--- config.mk ---
export PLATFORM = asap7
export DESIGN_NAME = alu_md
export DESIGN_NICKNAME = d
export VERILOG_FILES = /design/src/rtl/alu_md.sv
export SDC_FILE = /design/constraint.sdc
export NUM_CORES = 1
export LEC_CHECK = 0
export BUFFER_PORTS_ARGS = -buffer_cell BUFx2_ASAP7_75t_R
export CAP_MARGIN = 10
export CORE_ASPECT_RATIO = 0.9
export CORE_MARGIN = 2.5
export CORE_UTILIZATION = 35
export CORNER = TC
export CTS_CLUSTER_DIAMETER = 8
export CTS_CLUSTER_SIZE = 10
export DETAILED_ROUTE_END_ITERATION = 16
export GPL_TIMING_DRIVEN = 0
export PLACE_DENSITY = 0.58
export SLEW_MARGIN = 5
export SYNTH_ARGS = -nofsm -noshare
export SYNTH_HDL_FRONTEND = slang
export SYNTH_SLANG_ARGS = --single-unit
--- constraint.sdc ---
# times in ps, capacitances in fF
create_clock -name CLK -period 1373 [get_ports CLK]
set_clock_uncertainty 20 [all_clocks]
set_input_delay 137.3 -clock CLK [delete_from_list [all_inputs] [get_ports CLK]]
set_output_delay 137.3 -clock CLK [all_outputs]
set_load 1 [all_outputs]
--- src/rtl/alu_md.sv ---
// alu_md: single-cycle ALU plus an iterative multiply/divide unit with HI/LO.
// Ports: CLK, nRST (async, active low); a, b operands; aluop selects the
// combinational op driving out/negative/zero/overflow; md_start/md_op launch
// MULT/MULTU/DIV/DIVU and md_busy/md_done/md_divzero report on hi/lo.
// Define MULDIV_EARLY_EXIT_EN to end multiplies once the remaining
// multiplier bits are all zero.
module alu_md #(
  parameter int WIDTH = 32,
  parameter int SHW   = $clog2(WIDTH)
) (
  input  logic             CLK,
  input  logic             nRST,
  input  logic [WIDTH-1:0] a,
  input  logic [WIDTH-1:0] b,
  input  logic [3:0]       aluop,
  output logic [WIDTH-1:0] out,
  output logic             negative,
  output logic             zero,
  output logic             overflow,
  input  logic             md_start,
  input  logic [1:0]       md_op,
  output logic             md_busy,
  output logic             md_done,
  output logic             md_divzero,
  output logic [WIDTH-1:0] hi,
  output logic [WIDTH-1:0] lo
);

  localparam int M  = WIDTH - 1;
  localparam int CW = $clog2(WIDTH + 1);
  localparam logic [CW-1:0] CMAX = CW'(WIDTH);

  localparam logic [3:0] OP_SLL  = 4'b0000;
  localparam logic [3:0] OP_SRL  = 4'b0001;
  localparam logic [3:0] OP_ADD  = 4'b0010;
  localparam logic [3:0] OP_SUB  = 4'b0011;
  localparam logic [3:0] OP_AND  = 4'b0100;
  localparam logic [3:0] OP_OR   = 4'b0101;
  localparam logic [3:0] OP_XOR  = 4'b0110;
  localparam logic [3:0] OP_NOR  = 4'b0111;
  localparam logic [3:0] OP_SLT  = 4'b1010;
  localparam logic [3:0] OP_SLTU = 4'b1011;

  logic [WIDTH-1:0] add_r;
  logic [WIDTH-1:0] sub_r;

  assign add_r = a + b;
  assign sub_r = a - b;

  always_comb begin
    out      = '0;
    overflow = 1'b0;
    case (aluop)
      OP_SLL:  out = a << b[SHW-1:0];
      OP_SRL:  out = a >> b[SHW-1:0];
      OP_ADD: begin
        out      = add_r;
        overflow = ~(a[M] ^ b[M]) & (add_r[M] ^ a[M]);
      end
      OP_SUB: begin
        out      = sub_r;
        overflow = (a[M] ^ b[M]) & ~(b[M] ^ sub_r[M]);
      end
      OP_AND:  out = a & b;
      OP_OR:   out = a | b;
      OP_XOR:  out = a ^ b;
      OP_NOR:  out = ~(a | b);
      OP_SLT:  out = {{M{1'b0}}, $signed(a) < $signed(b)};
      OP_SLTU: out = {{M{1'b0}}, a < b};
      default: out = '0;
    endcase
  end

  assign negative = out[M];
  assign zero     = (out == '0);

  typedef enum logic [1:0] {
    IDLE,
    CALC,
    FIN
  } md_state_t;

  md_state_t state;
  md_state_t nxt;

  logic [1:0]         op_q;
  logic               neg_q;
  logic               rneg_q;
  logic               dz_q;
  logic [CW-1:0]      cnt;
  logic [2*WIDTH-1:0] acc;
  logic [2*WIDTH-1:0] opb;
  logic [WIDTH-1:0]   mpl;

  // Signed ops run on magnitudes; signs are restored in FIN.
  logic             sa;
  logic             sb;
  logic [WIDTH-1:0] ma;
  logic [WIDTH-1:0] mb;

  assign sa = ~md_op[0] & a[M];
  assign sb = ~md_op[0] & b[M];
  assign ma = sa ? -a : a;
  assign mb = sb ? -b : b;

  logic early;
`ifdef MULDIV_EARLY_EXIT_EN
  assign early = ~op_q[1] & (mpl == '0);
`else
  assign early = 1'b0;
`endif

  logic last;
  assign last = (cnt == CMAX) | early;

  // Restoring divide step: acc = {remainder, dividend/quotient}.
  logic [WIDTH:0]   dt;
  logic [WIDTH:0]   dd;
  logic [WIDTH-1:0] rn;

  assign dt = {acc[2*WIDTH-1:WIDTH], acc[M]};
  assign dd = dt - {1'b0, opb[M:0]};
  assign rn = dd[WIDTH] ? dt[M:0] : dd[M:0];

  logic [2*WIDTH-1:0] prod_s;
  logic [WIDTH-1:0]   quo;
  logic [WIDTH-1:0]   rem;
  logic [WIDTH-1:0]   quo_s;
  logic [WIDTH-1:0]   rem_s;

  assign prod_s = neg_q ? -acc : acc;
  assign quo    = acc[M:0];
  assign rem    = acc[2*WIDTH-1:WIDTH];
  assign quo_s  = dz_q ? '1 : (neg_q ? -quo : quo);
  assign rem_s  = rneg_q ? -rem : rem;

  always_ff @(posedge CLK or negedge nRST) begin
    if (!nRST) state <= IDLE;
    else       state <= nxt;
  end

  always_comb begin
    nxt = state;
    case (state)
      IDLE:    if (md_start) nxt = CALC;
      CALC:    if (last) nxt = FIN;
      FIN:     nxt = IDLE;
      default: nxt = IDLE;
    endcase
  end

  assign md_busy = (state != IDLE);

  always_ff @(posedge CLK or negedge nRST) begin
    if (!nRST) begin
      op_q       <= '0;
      neg_q      <= 1'b0;
      rneg_q     <= 1'b0;
      dz_q       <= 1'b0;
      cnt        <= '0;
      acc        <= '0;
      opb        <= '0;
      mpl        <= '0;
      hi         <= '0;
      lo         <= '0;
      md_done    <= 1'b0;
      md_divzero <= 1'b0;
    end else begin
      case (state)
        IDLE: begin
          md_done    <= 1'b0;
          md_divzero <= 1'b0;
          if (md_start) begin
            op_q   <= md_op;
            neg_q  <= sa ^ sb;
            rneg_q <= sa;
            dz_q   <= md_op[1] & (b == '0);
            cnt    <= '0;
            if (md_op[1]) begin
              acc <= {{WIDTH{1'b0}}, ma};
              opb <= {{WIDTH{1'b0}}, mb};
              mpl <= '0;
            end else begin
              acc <= '0;
              opb <= {{WIDTH{1'b0}}, ma};
              mpl <= mb;
            end
          end
        end
        CALC: begin
          if (!last) begin
            cnt <= cnt + CW'(1);
            if (op_q[1]) begin
              acc <= {rn, acc[M-1:0], ~dd[WIDTH]};
            end else begin
              if (mpl[0]) acc <= acc + opb;
              opb <= opb << 1;
              mpl <= mpl >> 1;
            end
          end
        end
        FIN: begin
          if (op_q[1]) begin
            hi <= rem_s;
            lo <= quo_s;
          end else begin
            hi <= prod_s[2*WIDTH-1:WIDTH];
            lo <= prod_s[M:0];
          end
          md_done    <= 1'b1;
          md_divzero <= dz_q;
        end
        default: ;
      endcase
    end
  end

endmodule

* Word-level counts from Yosys, hierarchy flattened *
Index checks and enable logic that the tools add are counted.

storage, ports and cells
  flip-flop bits (word level) = 239
  latch bits = 0
  bits in writable memories = 0
  memory bits (read-only) = 0
  bits of input ports = 73
  output and inout port bits = 102
  word-level logic and storage cells = 108
  memories kept = 0

cells by class
  add/sub/neg operators = 10
  multipliers = 0
  div/mod/pow operators = 0
  $lt $le $gt $ge = 2
  eq/ne operators = 17
  shifts and indexed selects = 2
  mux-type cells = 35
  bitwise gates (word level) = 17
  reduce and logical (&&, ||, !) cells = 12

operator list
  kind                  count
  $mux W64              8
  $mux W32              14
  $pmux W32 S10         1
  $pmux W64 S2          2
  $neg A32 Y32          4
  $add A64 B64 Y64      1
  $logic_not A32 Y1     2
  $lt A32 B32 Y1        2
  $neg A64 Y64          1
  $pmux W32 S2          1
  $sub A33 B32 Y33      1
  $add A32 B32 Y32      1
  $and A32 B32 Y32      1
  $not A32 Y32          1
  $or A32 B32 Y32       1
  $shl A32 B5 Y32       1
  $shr A32 B5 Y32       1
  $sub A32 B32 Y32      1
  $xor A32 B32 Y32      1
  $eq A4 B3 Y1 const B  4
  $mux W6               2
  $pmux W6 S2           1
  $eq A4 B2 Y1 const B  2
  $eq A4 B4 Y1 const B  2
  19 further kinds      39

* Longest topological paths before layout *
Gate-level depths: netlist of the first run.

  word-level depth = 6
  depth in mapped cells = 17
  depth with buffers taken out = 14

* Least setup slack after synthesis of the first run *
Ideal clock, no wire load.

  path kind = input to output
  start point = input b[0]
  end point = output zero
  arrival time = 637.6 ps
  data required time = 1215.7 ps
  slack = 578.1 ps
  cell stages on the path = 17
  buffers on the path = 4
  cells stage by stage = BUFx3 > BUFx2 > BUFx2 > BUFx2 > AND2x2 > FAx1 > INVx1 > MAJx2 > AO211x2 > AOI21x1 > AO221x1 > AO31x2 > AO31x2 > AO32x1 > AND5x1 > AND5x1 > AND3x1

between the ends
  word-level cells in the longest chain between the ends = 4
  elaborated cells between the ends (all ways) = 12
  those cells by class = 2 x add/sub; 2 x order compare; 2 x shift; 1 x mux; 4 x bitwise; 1 x reduce/logical

ends and longest elaborated chain
  item                                                      RTL line  RTL
  from (decl)                                               14        input logic [WIDTH-1:0] b,
  branches (longest 2 deep; another with $sub A32 B32 Y32)  -
  $pmux W32 S10 (*)                                         53        case (aluop)
  $logic_not A32 Y1 (*)                                     75        assign zero = (out == '0);
  to (decl)                                                 18        output logic zero,

Every way passes the cells marked *.

* Worst setup path in the final report of the first run *
Same ends and word-level chain as after synthesis.

==> metrics.csv, run 1 <==
metric,value,unit
hpwl,16300,µm
synth_top_area_frac,0.175,
drtAntennaViolNets,0,
syn_area,516,µm²
ys_seq_area_frac,0.175,
vias_per_cell,9.57,
worstSetupEndpointType,primary output,
first_pass_iters,6,
htreeDepth,1,
clock_latency,104,ps
postSynthCellCount,4345,
yosys.area.top_type,DFFASRHQNx1,
remaining_drc_errors,0,
path_clk_slew,12,ps
clockBufferDepth,3,
cp-start-kind,primary input,
core-area,1460,µm²
synth_top_flop_cell,DFFASRHQNx1,
synthDistinctLibCells,42,
wire_per_inst,3.94,µm
final_nets,4843,
synthTopCellsByArea,"DFFASRHQNx1 17%, XNOR2x2 9.6%, AO21x1 6.7%",
die_w,45.5,µm
arrival,802,ps
slew_violations,0,
post-place-ws,434,ps
port_buffers,151,
cts_setup_buffers,0,
hold_violations,0,
setup_tns,0,ps
grt_pass1_vias,39800,
dp_cells,5072,
grtUsageTotal,0.121,
mostFrequentLayoutCell,BUFx2,
overflow,0,
r2r_cells,15,
fin_ws,414,ps
synth.ff_latch_count,238,
max_cap_violations,0,
hold_buffers,0,
critPathKind,primary input to primary output,
fmax,1040,MHz
clockRootBuffer,BUFx8,
vias,48900,
clock_sinks,238,
dieArea,1880,µm²
grt_pass1_wl,27400,µm
initialDrtViolationCount,1337,
critPathMaxFanout,10,
ir_drop,1940,µV
grt_start_max_net_pins,80,
worst_hold_path_type,primary input to asynchronous set/reset pin,
cts_resized,0,
final-setup-viol-count,0,
worstPathRequired,1216,ps
start_util,0.353,
final_cell_count_no_fill,5106,
num_rows,134,
ios,175,
worst_pin_slew,219,ps
antenna_cells,0,
cellPowerDensity,4960,nW/µm²
async_flop_share,1.00,
gp_congestion,0.725,
routed_wl,20100,µm
slew_headroom,0.315,
fin_crit_sh,0.699,
p_leak,438,nW
grt_setup_unrepaired,false,
drive_gt1_frac,0.457,
period_minus_slack,959,ps
numCtsBuffers,28,
cts_tree,built,
fp.dieH,41.4,µm
areaGrowthSynthToFinish,8.15,%
avgSynthCellArea,0.119,µm²
status,"complete, no violations",
fin_util,0.382,
final_cell_mix,"533 x BUFx2, 393 x AO21x1, 311 x INVx1",
ys_warn_count,1,
critical path: stages:
cell     delay (ps)
BUFx2            20
BUFx3            33
BUFx2            49
BUFx2            52
BUFx2            51
AND2x2           33
FAx1             24
MAJx2            39
OA211x2          33
OR3x1            44
AO221x1          55
AOI21x1          38
OA21x2           38
OR3x1            18
AND5x1           44
AND5x1           39
AND3x1           25
BUFx2            20
kinds of logic (layout without fill, tap and decap cells):
logic type / after synthesis / count (layout) / synth area share
adders and majority gates: 127 / 127 / 0.0329
AOI/OAI and AO/OA: 1520 / 1520 / 0.343
DFF: 238 / 238 / 0.175
buffers and inverters: 694 / 882 / 0.0805
xor gates and xnor gates: 430 / 430 / 0.134
other: 1 / 238 / 0.0000847
and+or+nand+nor: 1335 / 1335 / 0.235
layer usage:
metal  global-route usage  wire (µm)  up-vias
M1                      -          -    16200
M5                 0.0184        603       48
M2                  0.276       7040    27200
M3                  0.229       9010     4856
M4                 0.0650       3390      607
M7               0.000558          8        -
M6                0.00126         57        6
cells in the mapped netlist (18+ instances only):
cell         count
AO31x2          18
DFFASRHQNx1    238
AOI22x1         45
OR2x2          139
OA22x2          33
XNOR2x2        310
AOI21x1         90
OR4x1           33
OAI22x1         19
INVx1          311
AO21x1         393
AO32x1          65
MAJx2          123
OAI21x1        126
NAND2x1        218
OA21x2         283
XOR2x2         118
OR3x1          214
AND2x2         290
BUFx2          381
OA211x2        231
AND4x1          87
AO221x1         86
NOR2x1         124
OA222x2         18
AO22x1          35
AND5x1          26
AND3x1         170
state kept, by name (all words and copies together), names as in the netlist:
name	flops
opb	64
hi	32
op_q	1
md_divzero	1
dz_q	1
md_done	1
cnt	6
state	2
rneg_q	1
neg_q	1
lo	32
mpl	32
acc	64
stage by stage:
step	hold WS, ps	instance area [µm²]	total power, mW
final	15.8	558	2.77
after global routing	9.72	558	2.84
after CTS	10.6	558	2.73
after detailed placement	36.9	549	2.49
after global placement	36.8	547	2.49
after floorplan	34.8	527	2.15
area by class of cell:
class / instances / area, µm²
buffer: 383 / 27.9
clock buffer: 33 / 9.39
clock inverter: 1 / 0.0875
fill: 7518 / 903
inverter: 311 / 13.6
multi-input combinational: 3412 / 384
sequential: 238 / 90.2
tap: 336 / 9.80
tie: 238 / 10.4
timing repair buffer: 154 / 12.4
power by group:
group	internal (mW)	total [mW]	switching, mW
clock network	0.143	0.231	0.0880
logic	1.04	2.18	1.14
registers	0.302	0.364	0.0620
total	1.48	2.77	1.29
worst paths after layout:
kind | to | slack, ps | start
min in group CLK | mpl[6]$_DFFE_PN0P_ | 36 | mpl[6]$_DFFE_PN0P_
min reg2reg | mpl[6]$_DFFE_PN0P_ | 36 | mpl[6]$_DFFE_PN0P_
max reg2reg | acc[44]$_DFFE_PN0P_ | 737 | opb[0]$_DFFE_PN0P_
max in group asynchronous | mpl[16]$_DFFE_PN0P_ | 1118 | nRST
min | hi[11]$_DFFE_PN0P_ | 16 | nRST
max | zero | 414 | b[0]
No activity file was read; power rests on OpenSTA's default activity.
==> run 2: changes to the inputs <==
--- a/config.mk
+++ b/config.mk
@@ -5,6 +5,7 @@
 export SDC_FILE = /design/constraint.sdc
 export NUM_CORES = 1
 export LEC_CHECK = 0
+export ABC_AREA = 1
 export BUFFER_PORTS_ARGS = -buffer_cell BUFx2_ASAP7_75t_R
 export CAP_MARGIN = 10
 export CORE_ASPECT_RATIO = 0.9
@@ -15,7 +16,7 @@
 export CTS_CLUSTER_SIZE = 10
 export DETAILED_ROUTE_END_ITERATION = 16
 export GPL_TIMING_DRIVEN = 0
-export PLACE_DENSITY = 0.58
+export PLACE_DENSITY = 0.59
 export SLEW_MARGIN = 5
 export SYNTH_ARGS = -nofsm -noshare
 export SYNTH_HDL_FRONTEND = slang
==> constraint.sdc (replaced) <==
# times in ps, capacitances in fF
create_clock -name CLK -period 776 [get_ports CLK]
set_clock_uncertainty 20 [all_clocks]
set_input_delay 77.6 -clock CLK [delete_from_list [all_inputs] [get_ports CLK]]
set_output_delay 77.6 -clock CLK [all_outputs]
set_load 1 [all_outputs]
==> run 2 against run 1 <==
  * Non-clock buffer count is 101 lower
  * Clock power up 98%
  * Cell count grew 14%
  * Largest cell class unchanged
  * Critical endpoint unchanged
  * Cell area grew 7.5%
  * Core utilization decreased by 0.12 points
  * Die area increased by 7.1%
  * Flip-flop and latch count is the same
  * Worst setup slack worse by 310 ps
  * Synthesized cell count grew 16%
  * Sequential share of layout area down 1.1 points
  * Hold slack got worse by 2.3 ps
==> metrics.csv, run 2 <==
metric,value,unit,change
worst_pin_slew,223,ps,was 219 ps
cp_common_cell,NAND2x1,,was BUFx2
clockBufferDepth,3,,unchanged
worst_hold_path_type,primary input to asynchronous set/reset pin,,unchanged
multi_input_area,414,µm²,was 384 µm²
crit_chain,BUFx2 > INVx1 > NAND2x1 > INVx1 > FAx1 > NAND2x1 > AOI21x1 > NAND2x1 > NAND2x1 > NAND2x1 > AO21x1 > NAND3x1 > NAND2x1 > NOR2x1 > NAND3x1 > NOR2x1 > NAND2x2 > NOR2x2 > BUFx2,,was BUFx2 > BUFx3 > BUFx2 > BUFx2 > BUFx2 > AND2x2 > FAx1 > MAJx2 > OA211x2 > OR3x1 > AO221x1 > AOI21x1 > OA21x2 > OR3x1 > AND5x1 > AND5x1 > AND3x1 > BUFx2
period_minus_slack,672,ps,
grt_pass1_vias,40800,,"was 39,800"
slew_violations,0,,unchanged
fmax,1490,MHz,
start_util,0.354,,was 0.353
final-setup-viol-count,0,,unchanged
remaining_drc_errors,0,,unchanged
postSynthCellCount,5037,,"was 4,345"
hpwl,17200,µm,"was 16,300 µm"
final_nets,5523,,"was 4,843"
antenna_cells,0,,unchanged
hold_violations,0,,unchanged
async_flop_share,1.00,,unchanged
clock_sinks,238,,unchanged
arrival,575,ps,was 802 ps
crit_slowest_cell,INVx1,,was AO221x1
fillerInstances,8304,,"was 7,518"
vias_per_cell,8.38,,was 9.57
worstSetupEndpointType,primary output,,unchanged
cpPeakStageDelay,50,ps,was 55 ps
ys_seq_area_frac,0.162,,was 0.175
grt_start_max_net_pins,90,,was 80
die_w,47.1,µm,was 45.5 µm
holdWs,13.4,ps,was 15.8 ps
ys_warn_count,1,,unchanged
drive_gt1_frac,0.258,,was 0.457
synth_top_area_frac,0.162,,was 0.175
synth.ff_latch_count,238,,unchanged
synthDistinctLibCells,48,,was 42
avgSynthCellArea,0.111,µm²,was 0.119 µm²
ir_drop,3540,µV,was 1940 µV
synth_top_flop_cell,DFFASRHQNx1,,unchanged
cellPowerDensity,8600,nW/µm²,was 4960 nW/µm²
final_cell_mix,"638 x NAND2x1, 600 x INVx1, 532 x NOR2x1",,"was 533 x BUFx2, 393 x AO21x1, 311 x INVx1"
dpl_cell_area,589,µm²,was 549 µm²
dieArea,2020,µm²,was 1880 µm²
wire_per_inst,3.51,µm,was 3.94 µm
max_cap_violations,0,,unchanged
fp.dieH,42.9,µm,was 41.4 µm
clockRootBuffer,BUFx8,,unchanged
core-area,1580,µm²,was 1460 µm²
critPathMaxFanout,7,,was 10
top_regs,"acc (64), opb (64)",,unchanged
vias,48700,,"was 48,900"
crit_family,simple AND/OR/NAND/NOR gates,,was buffers and inverters
r2r_slack,235,ps,was 737 ps
slew_headroom,0.303,,was 0.315
r2r_cells,17,,was 15
cts_tree,built,,unchanged
path_depth,19,,was 18
yosys.area.top_type,DFFASRHQNx1,,unchanged
first_pass_iters,4,,was 6
mostFrequentLayoutCell,NAND2x1,,was BUFx2
regArea,90.2,µm²,unchanged
status,"complete, no violations",,unchanged
design_area,600,µm²,was 558 µm²
initialDrtViolationCount,856,,"was 1,337"
routed_wl,20400,µm,"was 20,100 µm"
fin_crit_sh,0.866,,
htreeDepth,1,,unchanged
port_buffers,132,,was 151
areaGrowthSynthToFinish,7.69,%,was 8.15%
cp-start-kind,primary input,,unchanged
gp_congestion,0.685,,was 0.725
syn_area,557,µm²,was 516 µm²
grt_pass1_wl,28100,µm,"was 27,400 µm"
worstPathRequired,678,ps,was 1216 ps
synth_common_cells,"638 x NAND2x1, 600 x INVx1, 532 x NOR2x1",,"was 393 x AO21x1, 381 x BUFx2, 311 x INVx1"
overflow,0,,unchanged
setup_tns,0,ps,unchanged
synth_most_common_cell,NAND2x1,,was AO21x1
grtUsageTotal,0.116,,was 0.121
path_clk_slew,12,ps,about the same
p_leak,456,nW,was 438 nW
drtAntennaViolNets,0,,unchanged
ios,175,,unchanged
synthTopCellsByArea,"DFFASRHQNx1 16%, NAND2x1 10%, AOI21x1 9.5%",,"was DFFASRHQNx1 17%, XNOR2x2 9.6%, AO21x1 6.7%"
critPathKind,primary input to primary output,,unchanged
num_rows,139,,was 134
numCtsBuffers,31,,was 28
clock_latency,105,ps,was 104 ps
grt_setup_unrepaired,false,,unchanged
crit_buf_inv,4,,was 6
-- run 2: path summary, 6_finish.rpt --
kind | start | endpoint
setup / recovery | a[0] | zero
hold / removal | nRST | opb[55]$_DFFE_PN0P_
setup reg to reg | acc[31]$_DFFE_PN0P_ | acc[56]$_DFFE_PN0P_
hold reg to reg | lo[5]$_DFFE_PN0P_ | lo[5]$_DFFE_PN0P_
max in group asynchronous | nRST | acc[6]$_DFFE_PN0P_
min in group CLK | b[14] | mpl[14]$_DFFE_PN0P_
-- run 2: final cells by class --
class	count	area share
Clock inverter	5	0.000850
Clock buffer	38	0.0175
Sequential cell	238	0.150
Timing Repair Buffer	139	0.0189
Multi-Input combinational cell	3858	0.689
Tap cell	348	0.0169
Inverter	643	0.0482
Buffer	297	0.0409
Tie cell	238	0.0173
-- run 2: per-layer routing --
| layer | up-vias | GRT usage | routed length (µm) |
|---|---|---|---|
| M7 | - | 0.000355 | 7 |
| M6 | 6 | 0.0000300 | 11 |
| M5 | 24 | 0.0249 | 766 |
| M4 | 414 | 0.0471 | 2860 |
| M3 | 3938 | 0.227 | 9430 |
| M2 | 27200 | 0.265 | 7310 |
| M1 | 17100 | - | - |
-- run 2: cells by family after synthesis --
family / after synthesis / synth area share
AOI/OAI and AO/OA: 1710 / 0.340
adders and majority gates: 20 / 0.00523
buffers and inverters: 940 / 0.0959
xor gates and xnor gates: 316 / 0.0909
DFF: 238 / 0.162
other: 1 / 0.0000785
and+or+nand+nor: 1812 / 0.306
-- run 2: report_power, final --
part	leakage, nW	total (mW)	switching [mW]	internal [mW]
registers	37.9	0.602	0.0929	0.509
clock network	17.0	0.458	0.172	0.287
logic	401	4.11	2.45	1.65
total	456	5.17	2.72	2.45
-- run 2: tightest hold or removal path, stage by stage --
cell and delay, ps:
BUFx2 13, BUFx2 16, BUFx8 24, BUFx24 27
-- run 2: per-stage QoR --
step	utilization	setup WS, ps	std cells	total power [mW]
floorplan	-	251	5274	4.01
global placement	0.373	110	5754	4.63
detailed placement	0.374	111	5757	4.64
CTS	0.381	111	5804	5.11
global route	0.381	88.9	5804	5.32
finish	0.381	104	5804	5.17
-- run 2: timing repair --
item / in CTS / in global routing
setup buffers: 0 / 0
endpoints found under the hold margin: 38 / 0
endpoints found under the setup margin: 0 / 0
hold buffers: 4 / 0
gates resized for setup: 0 / 0
